==> config.mk <==
export PLATFORM = ihp-sg13g2
export DESIGN_NAME = argmax_classifier
export DESIGN_NICKNAME = d
export VERILOG_FILES = /design/src/rtl/argmax_classifier.sv
export SDC_FILE = /design/constraint.sdc
export NUM_CORES = 1
export LEC_CHECK = 0
export BUFFER_PORTS_ARGS = -buffer_cell sg13g2_buf_2
export CORE_ASPECT_RATIO = 1.75
export CORE_MARGIN = 25
export CORE_UTILIZATION = 40
export CTS_BUF_LIST = sg13g2_buf_8
export DETAILED_ROUTE_END_ITERATION = 10
export GPL_TIMING_DRIVEN = 0
export SKIP_CTS_REPAIR_TIMING = 1
export SLEW_MARGIN = 20
export SYNTH_ARGS = -nofsm -noshare
export SYNTH_HDL_FRONTEND = slang
export SYNTH_SLANG_ARGS = --single-unit
==> constraint.sdc <==
create_clock -name clk -period 2.1 [get_ports clk]
set_input_delay 0.315 -clock clk [delete_from_list [all_inputs] [get_ports clk]]
set_output_delay 0.315 -clock clk [all_outputs]
set_load 0.005 [all_outputs]
==> src/rtl/argmax_classifier.sv <==
// argmax_classifier: collects one signed sum per class lane and reports the index and value of the largest.
// Ports:
//   clk          rising-edge clock
//   rst          synchronous active-low reset
//   In_result    NUM_CLASSES packed lanes of DATA_W signed sums, lane k at [DATA_W*k +: DATA_W]
//   In_valid     per-lane one-cycle capture strobe
//   Class_Out    index of the largest sum (lowest index on ties)
//   Max_Out      value of the largest sum
//   Output_Valid one-cycle pulse when Class_Out/Max_Out update
//   Timeout_Err  one-cycle pulse when an incomplete frame is abandoned
//   Overrun      one-cycle pulse when a strobe arrives while the bank is busy
module argmax_classifier #(
  parameter int NUM_CLASSES = 10,
  parameter int DATA_W = 26,
  parameter int TIMEOUT = 1023
) (
  input  logic                          clk,
  input  logic                          rst,
  input  logic [NUM_CLASSES*DATA_W-1:0] In_result,
  input  logic [NUM_CLASSES-1:0]        In_valid,
  output logic [3:0]                    Class_Out,
  output logic [DATA_W-1:0]             Max_Out,
  output logic                          Output_Valid,
  output logic                          Timeout_Err,
  output logic                          Overrun
);
  localparam int IW = $clog2(NUM_CLASSES);
  localparam int CW = $clog2(TIMEOUT + 1);
  typedef enum logic [1:0] {IDLE, COLLECT, COMPARE, DONE} state_t;
  state_t state;
  logic signed [DATA_W-1:0] bank [NUM_CLASSES];
  logic [NUM_CLASSES-1:0] captured, next_mask;
  logic [CW-1:0] cnt;
  logic [IW-1:0] idx, best_idx;
  logic signed [DATA_W-1:0] best, cand;
  logic accepting, full_now, full_next, greater, last;
  always_comb begin
    accepting = state == IDLE || state == COLLECT;
    next_mask = captured | In_valid;
    full_now = &captured;
    full_next = &next_mask;
    cand = bank[idx];
    greater = cand > best;
    last = idx == IW'(NUM_CLASSES - 1);
  end
  // Strobes are only honoured while collecting and never during reset.
  always_ff @(posedge clk)
    if (rst && accepting)
      for (int k = 0; k < NUM_CLASSES; k++)
        if (In_valid[k]) bank[k] <= In_result[DATA_W*k +: DATA_W];
  always_ff @(posedge clk) begin
    if (!rst) begin
      state <= IDLE;
      captured <= '0;
      cnt <= '0;
      idx <= '0;
      best_idx <= '0;
      best <= '0;
      Class_Out <= '0;
      Max_Out <= '0;
      Output_Valid <= 1'b0;
      Timeout_Err <= 1'b0;
      Overrun <= 1'b0;
    end else begin
      Output_Valid <= 1'b0;
      Timeout_Err <= 1'b0;
      Overrun <= !accepting && |In_valid;
      if (accepting) captured <= next_mask;
      // A mask already complete at this edge starts the scan seeded with lane 0.
      if (accepting && full_now) begin
        state <= COMPARE;
        best <= bank[0];
        best_idx <= '0;
        idx <= IW'(1);
      end else begin
        case (state)
          IDLE: begin
            cnt <= '0;
            if (|In_valid && !full_next) state <= COLLECT;
          end
          COLLECT: begin
            cnt <= cnt + 1'b1;
            // Completing the mask on the deadline edge wins over the timeout.
            if (!full_next && cnt == CW'(TIMEOUT - 1)) begin
              state <= IDLE;
              captured <= '0;
              Timeout_Err <= 1'b1;
            end
          end
          COMPARE: begin
            // Strict compare keeps the earliest index on ties.
            if (greater) begin
              best <= cand;
              best_idx <= idx;
            end
            if (last) begin
              Class_Out <= 4'(greater ? idx : best_idx);
              Max_Out <= greater ? cand : best;
              Output_Valid <= 1'b1;
              state <= DONE;
            end else
              idx <= idx + 1'b1;
          end
          default: begin
            state <= IDLE;
            captured <= '0;
          end
        endcase
      end
    end
  end
endmodule

==> ihp-sg13g2_excerpts/config.mk <==
# Some lines of ihp-sg13g2/config.mk
# The design's config.mk overrides what is set with ?=.
export DONT_USE_CELLS += \
sg13g2_lgcp_1 \
sg13g2_sighold \
sg13g2_slgcp_1 \
sg13g2_dfrbp_2
export CORE_MARGIN ?= 17.5
export PLACE_DENSITY ?= 0.65
export MIN_ROUTING_LAYER    ?= Metal2
export MAX_ROUTING_LAYER    ?= Metal5
==> ihp-sg13g2_excerpts/tech.lef <==
# Some lines of ihp-sg13g2/lef/sg13g2_tech.lef
LAYER Metal1
  TYPE ROUTING ;
  DIRECTION HORIZONTAL ;
  PITCH 0.42 ;
  WIDTH 0.16 ;
END Metal1
LAYER Metal2
  TYPE ROUTING ;
  DIRECTION VERTICAL ;
  PITCH 0.48 ;
  WIDTH 0.20 ;
END Metal2
LAYER Metal3
  TYPE ROUTING ;
  DIRECTION HORIZONTAL ;
  PITCH 0.42 ;
  WIDTH 0.20 ;
END Metal3
LAYER Metal4
  TYPE ROUTING ;
  DIRECTION VERTICAL ;
  PITCH 0.48 ;
  WIDTH 0.20 ;
END Metal4
LAYER Metal5
  TYPE ROUTING ;
  DIRECTION HORIZONTAL ;
  PITCH 0.42 ;
  WIDTH 0.20 ;
END Metal5
# Some lines of ihp-sg13g2/lef/sg13g2_stdcell.lef
SITE CoreSite
  CLASS CORE ;
  SIZE 0.48 BY 3.78 ;
END CoreSite
==> ihp-sg13g2_excerpts/setRC.tcl <==
# Some lines of ihp-sg13g2/setRC.tcl
# kohm/um and pF/um, for estimates until the routed wires are extracted.
set_layer_rc -layer Metal2 -resistance 2.53519E-03 -capacitance 1.69121E-04
set_layer_rc -layer Metal3 -resistance 1.54329E-03 -capacitance 1.82832E-04
set_layer_rc -layer Metal4 -resistance 6.31424E-04 -capacitance 1.66454E-04
set_layer_rc -layer Metal5 -resistance 6.84051E-04 -capacitance 8.57431E-05
set_wire_rc -signal -resistance 2.07259E-03 -capacitance 1.73072E-04
set_wire_rc -clock -resistance 2.48603E-03 -capacitance 1.44812E-04
==> ihp-sg13g2_excerpts/cells.lib <==
/* An excerpt, not the whole library; the values are those that the flow read. It holds, for a
   selection of cell families, the type with the most instances after synthesis of run 1. It also
   covers part of the worst setup path after synthesis of run 1. Some of that path's arcs have their
   delay table, in full. Other cells, attributes and tables are omitted. */
/* ihp-sg13g2/lib/sg13g2_stdcell_typ_1p20V_25C.lib */
library (sg13g2_stdcell_typ_1p20V_25C) {
  delay_model : table_lookup;
  capacitive_load_unit (1,pf);
  leakage_power_unit : "1pW";
  time_unit : "1ns";
  voltage_unit : "1V";
  input_threshold_pct_fall : 50;
  input_threshold_pct_rise : 50;
  nom_temperature : 25;
  nom_voltage : 1.2;
  output_threshold_pct_fall : 50;
  output_threshold_pct_rise : 50;
  slew_lower_threshold_pct_fall : 20;
  slew_lower_threshold_pct_rise : 20;
  slew_upper_threshold_pct_fall : 80;
  slew_upper_threshold_pct_rise : 80;
  operating_conditions (sg13g2_stdcell_typ_1p20V_25C) {
    process : 1;
    temperature : 25;
    voltage : 1.2;
  }
  lu_table_template (TIMING_DELAY_7x7ds1) {
    variable_1 : input_net_transition;
    variable_2 : total_output_net_capacitance;
  }
  cell (sg13g2_buf_1) {
    area : 7.2576;
    cell_leakage_power : 110.317;
    pin (X) {
      direction : "output";
      function : "A";
      max_capacitance : 0.3;
    }
    pin (A) {
      direction : "input";
      capacitance : 0.00226339;
    }
  }
  cell (sg13g2_buf_4) {
    area : 14.5152;
    pin (X) {
      direction : "output";
      function : "A";
      max_capacitance : 1.2;
      timing () {
        related_pin : "A";
        timing_sense : positive_unate;
        timing_type : combinational;
        cell_rise (TIMING_DELAY_7x7ds1) {
          index_1 ("0.0186, 0.0966, 0.174, 0.3294, 0.6408, 1.263, 2.5074");
          index_2 ("0.001, 0.0936, 0.156, 0.2592, 0.432, 0.72, 1.2");
          values ( \
            "0.0708627, 0.146472, 0.190494, 0.262318, 0.382614, 0.582578, 0.915767", \
            "0.112562, 0.189354, 0.233147, 0.305124, 0.425221, 0.625319, 0.958699", \
            "0.142069, 0.221334, 0.264958, 0.336668, 0.456993, 0.657009, 0.989728", \
            "0.186016, 0.270647, 0.313167, 0.384914, 0.504516, 0.704125, 1.03711", \
            "0.250398, 0.343617, 0.387176, 0.458528, 0.576566, 0.774763, 1.10751", \
            "0.343592, 0.452729, 0.497676, 0.567669, 0.685707, 0.882699, 1.21466", \
            "0.476174, 0.609273, 0.659483, 0.731131, 0.84833, 1.04444, 1.3752" \
          );
        }
      }
    }
    pin (A) {
      direction : "input";
      capacitance : 0.00370215;
    }
  }
  cell (sg13g2_dfrbpq_1) {
    area : 48.9888;
    cell_leakage_power : 510.516;
    pin (Q) {
      direction : "output";
      function : "IQ";
      max_capacitance : 0.3;
    }
    pin (CLK) {
      direction : "input";
      capacitance : 0.00276968;
    }
    pin (D) {
      direction : "input";
      capacitance : 0.00141962;
    }
    pin (RESET_B) {
      direction : "input";
      capacitance : 0.00508666;
    }
    ff (IQ,IQN) {
      clear : "RESET_B'";
      clocked_on : "CLK";
      next_state : "D";
    }
  }
  cell (sg13g2_mux2_1) {
    area : 18.144;
    cell_leakage_power : 246.339;
    pin (X) {
      direction : "output";
      function : "(!S*A0)+(S*A1)";
      max_capacitance : 0.3;
    }
    pin (A0) {
      direction : "input";
      capacitance : 0.00278055;
    }
    pin (A1) {
      direction : "input";
      capacitance : 0.00288461;
    }
    pin (S) {
      direction : "input";
      capacitance : 0.00505031;
    }
  }
  cell (sg13g2_o21ai_1) {
    area : 9.072;
    pin (Y) {
      direction : "output";
      function : "!((A1+A2)*B1)";
      max_capacitance : 0.3;
      timing () {
        related_pin : "A2";
        timing_sense : negative_unate;
        timing_type : combinational;
        cell_fall (TIMING_DELAY_7x7ds1) {
          index_1 ("0.0186, 0.0966, 0.174, 0.3294, 0.6408, 1.263, 2.5074");
          index_2 ("0.001, 0.0234, 0.039, 0.0648, 0.108, 0.18, 0.3");
          values ( \
            "0.0393224, 0.133673, 0.19786, 0.304057, 0.481726, 0.777599, 1.27088", \
            "0.0625656, 0.168741, 0.233757, 0.340186, 0.518086, 0.81456, 1.30742", \
            "0.0752713, 0.197652, 0.26575, 0.373535, 0.551716, 0.848064, 1.34173", \
            "0.0903018, 0.244209, 0.320506, 0.435625, 0.617644, 0.914489, 1.40805", \
            "0.105905, 0.314431, 0.408094, 0.540585, 0.739224, 1.04678, 1.54334", \
            "0.119384, 0.412472, 0.536391, 0.703169, 0.938571, 1.28172, 1.80436", \
            "0.127418, 0.532428, 0.707497, 0.935265, 1.23622, 1.65535, 2.25106" \
          );
        }
      }
    }
    pin (A1) {
      direction : "input";
      capacitance : 0.00337155;
    }
    pin (A2) {
      direction : "input";
      capacitance : 0.0033406;
    }
    pin (B1) {
      direction : "input";
      capacitance : 0.00320963;
    }
  }
}
* Yosys cells after proc, flatten, opt, wreduce, memory -nomap -nowiden
Memories as Yosys holds them, arrays and structs flattened. Index checks and enable logic that the tools add are counted.
Cells by class: add/subtract/negate cells 2, magnitude comparators 1, eq/ne operators 11, mux-type cells 49, bitwise operators 6, reduce and logical (&&, ||, !) cells 24
Operators with widths (count):
- 26-bit 2-to-1 mux | 3
- 10-bit one-hot mux with 2 select lines | 2
- 1-bit 2-to-1 mux | 35
- 10-bit 2-to-1 mux | 3
- 26-bit greater-than comparator | 1
- 10-bit AND reduction | 2
- 10-bit by 1-bit adder with 10-bit output (second input constant) | 1
- 10-bit == test (second input constant) | 1
- 10-bit bitwise OR | 1
- 10-bit OR reduction | 1
- 3-bit AND reduction | 3
- 2-bit 2-to-1 mux | 4
- 2-bit by 1-bit != test with 1-bit output (second input constant) | 3
- 3-bit by 1-bit != test with 1-bit output (second input constant) | 2
- 2-bit one-hot mux with 3 select lines | 1
- 2-bit AND reduction | 3
- 3-bit OR reduction | 2
- 1-bit logical AND | 5
- 1-bit inverter | 5
- 4-bit by 1-bit adder with 4-bit output (second input constant) | 1
- 4-bit == test (second input constant) | 1
- 4-bit 2-to-1 mux | 1
- 2-bit nonzero test | 2
- 2-bit OR reduction | 2
- other kinds (7) | 8
Storage, ports and cells: register bits after elaboration 89, memory bits (writable) 260, input port bits 272, output and inout bits 33, word-level logic and storage cells 107, memories kept 1
Memory list:
- bank | words 10, bits a word 26, rd ports 2, clocked after memory_dff 0, write ports 10, line 31 | logic signed [DATA_W-1:0] bank [NUM_CLASSES];

* Depth between registers and ports, before layout
Gate-level depths: netlist of run 1.
word-level depth 7, mapped depth 19, mapped depth without buffers 11

* Least setup slack after synthesis of run 1
Ideal clock, no wire load.
path kind register -> register, start reg idx[0], end reg best_idx[0], library setup time 0.122 ns, arrival 2.121 ns, required time 1.978 ns, slack -0.143 ns, cell stages (with the launch flop) 19, buffers on the path 8, clock period less this slack 2.243 ns, path through dfrbpq_1 -> buf_8 -> buf_16 -> buf_16 -> buf_4 -> mux4_1 -> a21oi_1 -> o21ai_1 -> buf_1 -> xor2_1 -> nor3_1 -> and3_1 -> buf_4 -> a21oi_1 -> a21oi_2 -> buf_16 -> and2_1 -> buf_2 -> mux2_1
Between the ends: cells in the longest elaborated chain, start to end 3
RTL lines:
- start: declaration | line 34 | logic [IW-1:0] idx, best_idx;
- start signal: assignment | line 102 | idx <= idx + 1'b1;
- memory read 10 x 26 bit
- 26-bit greater-than comparator | line 43 | greater = cand > best;
- 4-bit 2-to-1 mux (*) | line 92 | if (greater) begin
- end signal: assignment | line 94 | best_idx <= idx;
- end: declaration | line 34
Every way passes the cells marked *; elsewhere a longest branch is shown, timed or not. A chain may end at the register's enable or synchronous reset.

* Final worst setup path of run 1
start reg idx[0], end reg Max_Out[4]
Between the ends: cells in the longest elaborated chain, start to end 3
RTL lines:
- memory read 10 x 26 bit
- 26-bit greater-than comparator | line 43
- 26-bit 2-to-1 mux
- end signal: assignment | line 98 | Max_Out <= greater ? cand : best;
- end: declaration | line 22 | output logic [DATA_W-1:0] Max_Out,
Several ways; a longest one is shown, not always the timed one.

* Cells and area after synthesis of run 1, for the excerpt's cell types
Instances and area:
- dfrbpq_1 | count 349, area 17097.1 um2
- mux2_1 | count 334, area 6060.1 um2
- buf_1 | count 103, area 747.5 um2
- o21ai_1 | count 87, area 789.3 um2
- buf_4 | count 14, area 203.2 um2
- types not in the excerpt (32) | count 662, area 7833.6 um2
- total | count 1549, area 32730.8 um2

* Slew, load and delay along the worst setup path after synthesis of run 1
Ideal clock, no wire load.
Launch: path kind register -> register, clock arrival at the launching flip-flop 0.0000 ns
Arc by arc:
- dfrbpq_1 | pins CLK to Q, edge in and out rise to rise, input transition 0.0000 ns, load 0.0087 pF, cell delay 0.1698 ns
- buf_8 | pins A to X, edge in and out rise to rise, input transition 0.0467 ns, load 0.0370 pF, cell delay 0.0837 ns
- buf_16 | pins A to X, edge in and out rise to rise, input transition 0.0329 ns, load 0.1001 pF, cell delay 0.0826 ns
- buf_16 | pins A to X, edge in and out rise to rise, input transition 0.0391 ns, load 0.0611 pF, cell delay 0.0778 ns
- buf_4 | pins A to X, edge in and out rise to rise, input transition 0.0299 ns, load 0.0746 pF, cell delay 0.1372 ns
- mux4_1 | pins S0 to X, edge in and out rise to fall, input transition 0.0891 ns, load 0.0030 pF, cell delay 0.2379 ns
- a21oi_1 | pins A2 to Y, edge in and out fall to rise, input transition 0.0386 ns, load 0.0035 pF, cell delay 0.0772 ns
- o21ai_1 | pins A2 to Y, edge in and out rise to fall, input transition 0.0579 ns, load 0.0022 pF, cell delay 0.0566 ns
- buf_1 | pins A to X, edge in and out fall to fall, input transition 0.0461 ns, load 0.0140 pF, cell delay 0.0965 ns
- xor2_1 | pins B to X, edge in and out fall to fall, input transition 0.0528 ns, load 0.0030 pF, cell delay 0.1002 ns
- nor3_1 | pins B to Y, edge in and out fall to rise, input transition 0.0478 ns, load 0.0058 pF, cell delay 0.1239 ns
- and3_1 | pins A to X, edge in and out rise to rise, input transition 0.1151 ns, load 0.0039 pF, cell delay 0.1370 ns
- buf_4 | pins A to X, edge in and out rise to rise, input transition 0.0376 ns, load 0.0117 pF, cell delay 0.0897 ns
- a21oi_1 | pins A1 to Y, edge in and out rise to fall, input transition 0.0300 ns, load 0.0113 pF, cell delay 0.0884 ns
- a21oi_2 | pins A2 to Y, edge in and out fall to rise, input transition 0.0918 ns, load 0.0173 pF, cell delay 0.1268 ns
- buf_16 | pins A to X, edge in and out rise to rise, input transition 0.1012 ns, load 0.0688 pF, cell delay 0.1088 ns
- and2_1 | pins B to X, edge in and out rise to rise, input transition 0.0344 ns, load 0.0027 pF, cell delay 0.0822 ns
- buf_2 | pins A to X, edge in and out rise to rise, input transition 0.0290 ns, load 0.0204 pF, cell delay 0.0908 ns
- mux2_1 | pins S to X, edge in and out rise to fall, input transition 0.0530 ns, load 0.0014 pF, cell delay 0.1546 ns
At the end point: arrival 2.1215 ns, required time 1.9782 ns, slack -0.1433 ns

==> impl_metrics.csv, run 1 <==
group,metric,value,unit
global_routing,track_usage,0.1072,
setup_path,crit_path_max_fanout,8,
power,vdd_drop_max,6642,uV
synthesis,synth_area_per_cell,21.13,um^2
synthesis,ys_seq_elements,349,
power,leakage,2709,nW
die,tap_cells,0,
timing,worstMarginPinSlew,454.0,ps
timing,fin_crit,3077,ps
layout,syn_to_final_growth,27.36,%
timing,fin_hold_ws,189.0,ps
timing,fin_worst_skew,13.69,ps
global_routing,grt_pass1_wl,129500,um
timing,slew_headroom,0.8190,
clock_network,clk_path_buf_depth,3,
clock_network,clk_pin_slew,40,ps
timing,timing.final.crit_share,1.465,
clock_network,cts_root_buf,"buf_8",
route,viasPerCell,6.113,
power,power.density,381.4,mW/mm^2
die,rows,99,
layout,nFillCells,4495,
clock_network,cts_buffers,53,
clock_network,cts_tree,"built",
timing,tns,-50970,ps
global_routing,antenna_found_initial,0,
timing,rsz0062_at_grt,"yes",
setup_path,crit_arrival,3260,ps
clock_network,cts_max_level,3,
route,drt_iter0_markers,1110,
setup_path,setup.worst_path.end_class,"flop",
synthesis,synth_area,0.03273,mm^2
synthesis,synthCells,1549,
worst_hold_path,hold_path.class,"input port to flop",
die,die_h,428.4,um
placement,pre_cts_slack,-3119,ps
timing,hold_viol_final,0,
timing,setup_viol,58,
synthesis,synth-main-ff-cell,"dfrbpq_1",
layout,drive_gt1_frac,0.2168,
timing,report.final.slew_viol_count,0,
global_routing,grt_max_degree,9,
route,wl_per_cell,40.11,um
die,coreArea,0.08065,mm^2
route,wl,96220,um
layout,fin_util,0.5169,
setup_path,cp.required,2280,ps
timing,fanout_violations,0,
clock_network,clk_latency,320,ps
synthesis,synth-seq-area-share,0.5224,
die,die_area,0.1141,mm^2
timing,max_freq,0.3250,GHz
placement,routabilityCongestion,0.5835,
clock_network,cts.sinks,349,
route,post-route-drc-count,0,
route,via_count,14670,
route,first_pass_iters,4,
route,ant_nets,0,
die,start_util,0.4058,
timing,setup_ws,-976.6,ps
placement,hpwl,80510,um
synthesis,yosys.cell_types.count,37,
status,violations,"setup timing",
global_routing,overflow,0,
placement,port_buffers,303,
layout,fin_nets,2668,
status,status,"complete, but fails checks",
layout,diodes,0,
die,io_pins,305,
synthesis,yosys_warnings,7,
global_routing,grt_pass1_vias,14600,
die,die_width,266.2,um
setup_path,crit_path_start_kind,"flop",
job,cap_violations,0,
setup_path,crit_type,"flop to flop",
critical path: stages (launching register included):
cell and delay [ps]:
dfrbpq_2 210, buf_16 80, buf_16 80, buf_16 80, buf_8 100, mux2_2 180
o21ai_1 80, nor4_2 280, o21ai_1 130, a221oi_1 150, buf_2 140, nand4_1 260
nor4_2 240, a21o_1 180, buf_8 90, a21oi_2 40, buf_16 100, buf_16 80
buf_16 70, buf_16 80, buf_1 70, mux2_1 140, a21oi_1 60
power by group:
part	switching, mW	internal, mW
Sequential	0.304	9.81
Clock	1.75	2.03
Combinational	0.876	1.13
flip-flops by register name, summed over array words and instances (netlist names):
register and count:
Overrun 1, Class_Out 4, Output_Valid 1, Max_Out 26, idx 4, best 26, Timeout_Err 1, best_idx 4
state 2, cnt 10, captured 10, bank 260
layer usage:
| metal | GRT usage | routed length, um |
|---|---|---|
| Metal2 | 0.2678 | 48990 |
| Metal3 | 0.1568 | 39490 |
| Metal4 | 0.01620 | 7706 |
| Metal5 | 0 | 43 |
through the flow:
step	total power [mW]	area (um^2)	std cells
after global placement	11.89	38100	2200
after floorplan	11.25	35350	1897
final	15.90	41690	2399
after detailed placement	11.98	38730	2288
after CTS	15.68	40100	2346
after global routing	16.32	41690	2399
synth_stat cells, types with 2 or more instances:
| cell | instances | share of area |
|---|---|---|
| buf_1 | 103 | 0.023 |
| a21o_1 | 16 | 0.0062 |
| nand3b_1 | 12 | 0.0047 |
| a221oi_1 | 9 | 0.0040 |
| nor2_1 | 69 | 0.015 |
| xnor2_1 | 10 | 0.0044 |
| mux4_1 | 42 | 0.049 |
| nor3_1 | 42 | 0.012 |
| nand4_1 | 11 | 0.0037 |
| nand3_1 | 64 | 0.018 |
| nor2b_1 | 16 | 0.0044 |
| nand2_1 | 100 | 0.022 |
| xor2_1 | 8 | 0.0035 |
| and4_1 | 4 | 0.0018 |
| dfrbpq_1 | 349 | 0.52 |
| buf_2 | 13 | 0.0036 |
| buf_8 | 16 | 0.012 |
| buf_4 | 14 | 0.0062 |
| inv_2 | 2 | 0.00044 |
| a21oi_1 | 62 | 0.017 |
| mux2_1 | 334 | 0.19 |
| nor4_1 | 12 | 0.0040 |
| or4_1 | 11 | 0.0049 |
| o21ai_1 | 87 | 0.024 |
| and3_1 | 8 | 0.0031 |
| or2_1 | 20 | 0.0055 |
| buf_16 | 8 | 0.011 |
| inv_1 | 31 | 0.0052 |
| or3_1 | 6 | 0.0023 |
| nor4_2 | 2 | 0.0013 |
| and2_1 | 19 | 0.0053 |
| nand2b_1 | 18 | 0.0050 |
| a22oi_1 | 27 | 0.0089 |
cell type report:
type                    count  area (um^2)  area share
multi-input cells        1012        13860      0.3324
repair buffers            447         4630      0.1111
plain buffers             151         2005     0.04810
inverters                  33        192.3    0.004614
clock buffers              58         1368     0.03282
tie cells                 349         2533     0.06076
flip-flops and latches    349        17100      0.4102
path summary, 6_finish.rpt:
| path | slack, ps | depth (start not counted) | end | start |
|---|---|---|---|---|
| min | 190 | 2 | bank[3][2] | In_result[80] |
| max reg2reg | -980 | 22 | Max_Out[4] | idx[0] |
| min reg2reg | 300 | 2 | Max_Out[14] | Max_Out[14] |
| max | -980 | 22 | Max_Out[4] | idx[0] |
cell usage in the layout (no fill, tap or decap), types with 6 or more instances in the layout:
| cell | netlist | layout |
|---|---|---|
| a21o_1 | 16 | 15 |
| a21oi_1 | 62 | 49 |
| a21oi_2 | 1 | 14 |
| a221oi_1 | 9 | 9 |
| a22oi_1 | 27 | 27 |
| and2_1 | 19 | 17 |
| and3_1 | 8 | 8 |
| buf_1 | 103 | 192 |
| buf_16 | 8 | 24 |
| buf_2 | 13 | 324 |
| buf_4 | 14 | 17 |
| buf_8 | 16 | 99 |
| dfrbpq_1 | 349 | 347 |
| inv_1 | 31 | 28 |
| mux2_1 | 334 | 327 |
| mux2_2 | 0 | 7 |
| mux4_1 | 42 | 42 |
| nand2_1 | 100 | 99 |
| nand2b_1 | 18 | 17 |
| nand3_1 | 64 | 64 |
| nand3b_1 | 12 | 12 |
| nand4_1 | 11 | 11 |
| nor2_1 | 69 | 64 |
| nor2_2 | 1 | 6 |
| nor2b_1 | 16 | 15 |
| nor3_1 | 42 | 31 |
| nor3_2 | 1 | 12 |
| nor4_1 | 12 | 10 |
| o21ai_1 | 87 | 87 |
| or2_1 | 20 | 20 |
| or3_1 | 6 | 6 |
| or4_1 | 11 | 11 |
| tiehi | 1 | 349 |
| xnor2_1 | 10 | 10 |
| xor2_1 | 8 | 8 |
cells by family (layout without fill, tap and decap cells):
family                 after synthesis  after routing  share of synthesized area
AND/OR/NAND/NOR                    416            416                     0.1136
multiplexers                       376            376                     0.2340
flip-flops                         349            349                     0.5224
AO/OA/AOI/OAI                      202            202                    0.06089
buffers and inverters              187            689                    0.06087
XOR/XNOR                            18             18                   0.007983
other                                1            349                  0.0002217
Power figures use the tool's default switching activity.
==> run 2, diff against run 1 <==
Settings changed: BUFFER_PORTS_ARGS -buffer_cell sg13g2_buf_2 to -buffer_cell sg13g2_buf_4.
==> run 2 against run 1 <==
Against the previous run:
- the run still ends with setup timing unresolved
- critical path depth decreased by 1
- first-iteration DRC count grew 9.3%
- design area grew 3.8%
- global-route usage increased by 0.13 points
- count of clock-buffer cells in the layout is the same
- sequential power barely moved
- hold slack hardly changed
- utilization is 2.0 points higher
- combinational power increased by 6%
- critical endpoint is now best[11]
- highest routed layer unchanged
==> impl_metrics.csv, run 2 (same netlist as run 1, synthesis figures left out) <==
group,metric,value,unit
global_routing,overflow,0,
global_routing,grt_pass1_vias,14590,
die,die_area,0.1141,mm^2
clock_network,cts.sinks,349,
setup_path,cp-endpoint,"best[11]",
timing,fin_hold_ws,188.6,ps
setup_path,crit_path_max_fanout,8,
power,swShare,0.1826,
timing,setup_ws,-912.5,ps
setup_path,startpoint,"idx[0]",
status,status,"complete, but fails checks",
layout,top_register,"bank",
timing,max_freq,0.3319,GHz
power,switching_power,2.930,mW
layout,largest_registers,"bank: 260 flops, Max_Out: 26 flops, best: 26 flops",
power,vdd_drop_max,7033,uV
global_routing,grt_pass1_wl,130900,um
power,p_clk_frac,0.236,
power,p_int,13.12,mW
clock_network,cts_root_buf,"buf_8",
clock_network,cts_buffers,53,
global_routing,track_usage,0.1086,
setup_path,crit_arrival,3190,ps
timing,fin_crit,3013,ps
layout,diodes,0,
clock_network,clk_latency,320,ps
clock_network,cts_max_level,3,
global_routing,antenna_found_initial,0,
job,cap_violations,0,
setup_path,setup.worst_path.end_class,"flop",
timing,report.final.slew_viol_count,0,
die,die_width,266.2,um
layout,largest_register_ffs,260,
setup_path,crit_path_start_kind,"flop",
timing,worstMarginPinSlew,405.2,ps
status,violations,"setup timing",
clock_network,clk_path_buf_depth,3,
clock_network,cts_tree,"built",
route,via_count,14630,
timing,fin_worst_skew,16.41,ps
setup_path,rrSetupSlack,-910,ps
placement,port_buffers,303,
route,wl,96770,um
clock_network,clk_pin_slew,40,ps
die,io_pins,305,
placement,hpwl,80930,um
layout,syn_to_final_growth,32.23,%
die,die_h,428.4,um
route,first_pass_iters,4,
timing,fanout_violations,0,
timing,setup_viol,58,
route,viasPerCell,6.088,
power,combPwrFrac,0.134,
timing,slew_headroom,0.8384,
timing,tns,-48290,ps
die,rows,99,
global_routing,grt_max_degree,9,
placement,routabilityCongestion,0.5786,
timing,rsz0062_at_grt,"yes",
power,leakage,2651,nW
setup_path,cp.required,2280,ps
die,coreArea,0.08065,mm^2
power,power.density,370.8,mW/mm^2
layout,fin_nets,2672,
setup_path,reg2reg_depth,21,
timing,timing.final.crit_share,1.435,
layout,drive_gt1_frac,0.2143,
setup_path,worstReg2RegStart,"idx[0]",
setup_path,r2r-end,"best[11]",
die,start_util,0.4058,
route,wl_per_cell,40.27,um
placement,pre_cts_slack,-3125,ps
worst_hold_path,hold_path.class,"input port to flop",
route,post-route-drc-count,0,
route,ant_nets,0,
die,tap_cells,0,
timing,hold_viol_final,0,
power,seqPwrFrac,0.630,
placement,placed_cells,2288,
layout,layout.cells.non_filler,2403,
layout,final_cell_mix,"349 x dfrbpq_1, 349 x tiehi, 327 x mux2_1",
setup_path,crit_type,"flop to flop",
route,drt_iter0_markers,1213,
==> run 2: power groups by stage <==
stage                     clock network [mW]  logic (mW)  registers (mW)
after CTS                               3.79        1.90            10.1
after global routing                    4.03        2.29            10.2
after floorplan                            0        1.20            10.1
after global placement                     0        1.83            10.2
after detailed placement                   0        1.89            10.2
final                                   3.79        2.14            10.1
==> run 2: how the worst min path moves through the flow <==
stage                     cells past startpoint           to  slack [ps]            from
after floorplan                               2  captured[4]         270     captured[4]
after detailed placement                      2  Max_Out[14]         280     Max_Out[14]
after CTS                                     2  bank[6][15]         150  In_result[171]
after global routing                          2   bank[6][6]         120  In_result[162]
after global placement                        2  Max_Out[14]         280     Max_Out[14]
final                                         2  bank[4][19]         190  In_result[123]
==> run 2: area by class of cell <==
| cell class | instances | area, um^2 |
|---|---|---|
| tie | 349 | 2533 |
| sequential | 349 | 17100 |
| inverter | 33 | 188.7 |
| multi-input combinational | 1012 | 13820 |
| timing repair buffer | 451 | 6310 |
| buffer | 151 | 1961 |
| clock buffer | 58 | 1368 |
| fill | 4399 | 37370 |
==> run 2: metrics by stage <==
stage	area, um^2	utilization	total power, mW
2_1_floorplan	35350	-	11.25
3_3_place_gp	39740	0.4928	12.00
3_5_place_dp	40380	0.5007	12.09
4_1_cts	41750	0.5177	15.80
5_1_grt	43280	0.5367	16.50
6_report	43280	0.5367	16.05
==> run 2: critical path: stages (launching register included) <==
cell,delay (ps)
dfrbpq_1,190
buf_8,80
buf_16,60
buf_2,90
buf_8,90
buf_4,180
mux4_1,270
nand2b_1,140
a21oi_1,130
a221oi_1,180
buf_2,140
nand4_1,220
nor4_2,210
a21o_1,160
buf_8,80
a21oi_2,40
buf_16,100
buf_16,80
buf_16,70
buf_16,80
mux2_2,160
o21ai_1,100
==> run 2: layer usage <==
metal	GRT usage	vias to the layer above	routed length (um)	part of all wire
Metal1	-	7194	-	-
Metal3	0.1604	508	39970	0.41
Metal4	0.01508	4	7106	0.073
Metal5	0	-	9	0.000093
Metal2	0.2704	6924	49680	0.51
==> run 3, diff against run 2 <==
Clock period 2.1 ns to 3.7 ns, I/O delays scaled along.
==> run 3 against run 2 <==
Against the previous run:
- the run now ends clean
- wire length shrank 1.6%
- sequential power shrank 43%
- first-iteration DRC count shrank 0.41%
- utilization shrank 1.8 points
- hold slack gained 110 ps
- maximum frequency shrank 16%
- highest routed layer unchanged
==> impl_metrics.csv, run 3 (same netlist as run 1, synthesis figures left out) <==
group,metric,value,unit
status,status,"complete, no violations",
route,wl,95180,um
placement,dpl_cell_area,0.04029,mm^2
layout,fin_util,0.5190,
layout,largest_register_ffs,260,
setup_path,setup.worst_path.end_class,"flop",
die,coreArea,0.08065,mm^2
die,tap_cells,0,
setup_path,critPathMaxStageDelay,260,ps
global_routing,overflow,0,
clock_network,cts_max_level,3,
power,power.density,214.3,mW/mm^2
route,ant_nets,0,
timing,max_freq,0.2786,GHz
setup_path,crit_path_max_fanout,8,
setup_path,reg2reg_depth,23,
clock_network,cts_buffers,53,
setup_path,crit_path_start_kind,"flop",
clock_network,clk_pin_slew,40,ps
setup_path,path_delay_family,"buffers and inverters",
route,post-route-drc-count,0,
route,wl_per_cell,40.48,um
layout,stdcell_area,0.04185,mm^2
layout,drive_gt1_frac,0.1914,
route,first_pass_iters,5,
layout,diodes,0,
die,io_pins,305,
die,die_width,266.2,um
global_routing,grt_pass1_vias,14690,
timing,report.final.slew_viol_count,0,
die,die_h,428.4,um
clock_network,clk_latency,320,ps
power,leakage,2711,nW
timing,fin_hold_ws,301.8,ps
timing,fin_worst_skew,16.79,ps
power,p_total,8.970,mW
route,viasPerCell,6.128,
setup_path,slowest_stage,"buf_1",
setup_path,r2r-end,"best[18]",
placement,port_buffers,303,
route,drt_iter0_markers,1208,
layout,layout.cells.non_filler,2351,
setup_path,crit_chain,"buf_8 > buf_16 > buf_4 > buf_8 > buf_2 > buf_2 > buf_1 > mux4_1 > mux2_1 > o21ai_1 > a221oi_1 > nand3_1 > buf_4 > nand2b_1 > nand4_1 > a21oi_2 > a21oi_2 > buf_16 > buf_4 > buf_8 > buf_1 > a22oi_1 > o21ai_1",
timing,rsz0062_at_grt,"no",
timing,fanout_violations,0,
timing,timing.final.crit_share,0.9701,
layout,fin_nets,2620,
placement,routabilityCongestion,0.5804,
clock_network,cts.sinks,349,
timing,fin_crit,3589,ps
layout,syn_to_final_growth,27.87,%
die,die_area,0.1141,mm^2
die,start_util,0.4058,
timing,worstMarginPinSlew,435.2,ps
setup_path,rrSetupSlack,110,ps
placement,hpwl,80780,um
worst_hold_path,worstHoldPathCells,2,
global_routing,grt_pass1_wl,131100,um
placement,placed_cells,2288,
clock_network,cts_root_buf,"buf_8",
setup_path,crit_type,"flop to flop",
layout,final_cell_mix,"349 x dfrbpq_1, 349 x tiehi, 332 x mux2_1",
power,vdd_drop_max,7121,uV
timing,setup_viol,0,
clock_network,cts_tree,"built",
clock_network,clk_path_buf_depth,3,
layout,largest_registers,"bank: 260 flops, Max_Out: 26 flops, best: 26 flops",
route,via_count,14410,
die,rows,99,
global_routing,antenna_found_initial,0,
layout,top_register,"bank",
setup_path,cp.required,3890,ps
timing,tns,0,ps
global_routing,track_usage,0.1087,
placement,pre_cts_slack,-1531,ps
job,cap_violations,0,
setup_path,worstReg2RegStart,"idx[1]",
global_routing,grt_max_degree,9,
timing,slew_headroom,0.8264,
timing,setup_ws,110.8,ps
timing,hold_viol_final,0,
setup_path,path_buf_inv,12,
worst_hold_path,min_to,"Max_Out[14]",
setup_path,crit_arrival,3780,ps
layout,nFillCells,4468,
worst_hold_path,hold_start,"Max_Out[14]",
worst_hold_path,hold_path.class,"flop to flop",
run 3: cell types whose count changed in the layout (fill, tap and decap cells not counted), sizes merged:
cell,change
buf,-52
run 3: cell type report:
cell class / count / area, um^2 / area share
sequential: 349 / 17100 / 0.4085
multi-input combinational: 1012 / 13680 / 0.3267
timing repair buffer: 396 / 5189 / 0.1240
tie: 349 / 2533 / 0.06052
buffer: 154 / 1809 / 0.04322
clock buffer: 58 / 1368 / 0.03269
inverter: 33 / 183.3 / 0.004378
run 3: how the worst max path moves through the flow:
stage	cells past startpoint	end	from	slack, ps
finish	23	best[18]	idx[1]	110
global route	23	best[11]	idx[0]	6
CTS	25	best[11]	idx[0]	-1580
detailed placement	25	best[10]	idx[0]	-1530
global placement	17	best[11]	idx[0]	760
floorplan	18	best_idx[0]	idx[0]	1460
run 3: metal layers:
metal / up-vias / track usage / wire, um
Metal4: 17 / 0.01109 / 7005
Metal3: 577 / 0.1589 / 39090
Metal5: - / 0 / 82
Metal2: 6712 / 0.2766 / 49000
Metal1: 7102 / - / -
run 3: worst min-delay path: cells and delay by family, from the launching register on:
kind	cells	cell delay [ps]
flip-flops	1	180
AND/OR/NAND/NOR	2	80
run 3: power by group:
part           switching (mW)  internal (mW)  total, mW
sequential              0.168           5.57       5.74
clock                   0.980           1.15       2.14
combinational           0.472          0.625       1.10
total                    1.62           7.35       8.97
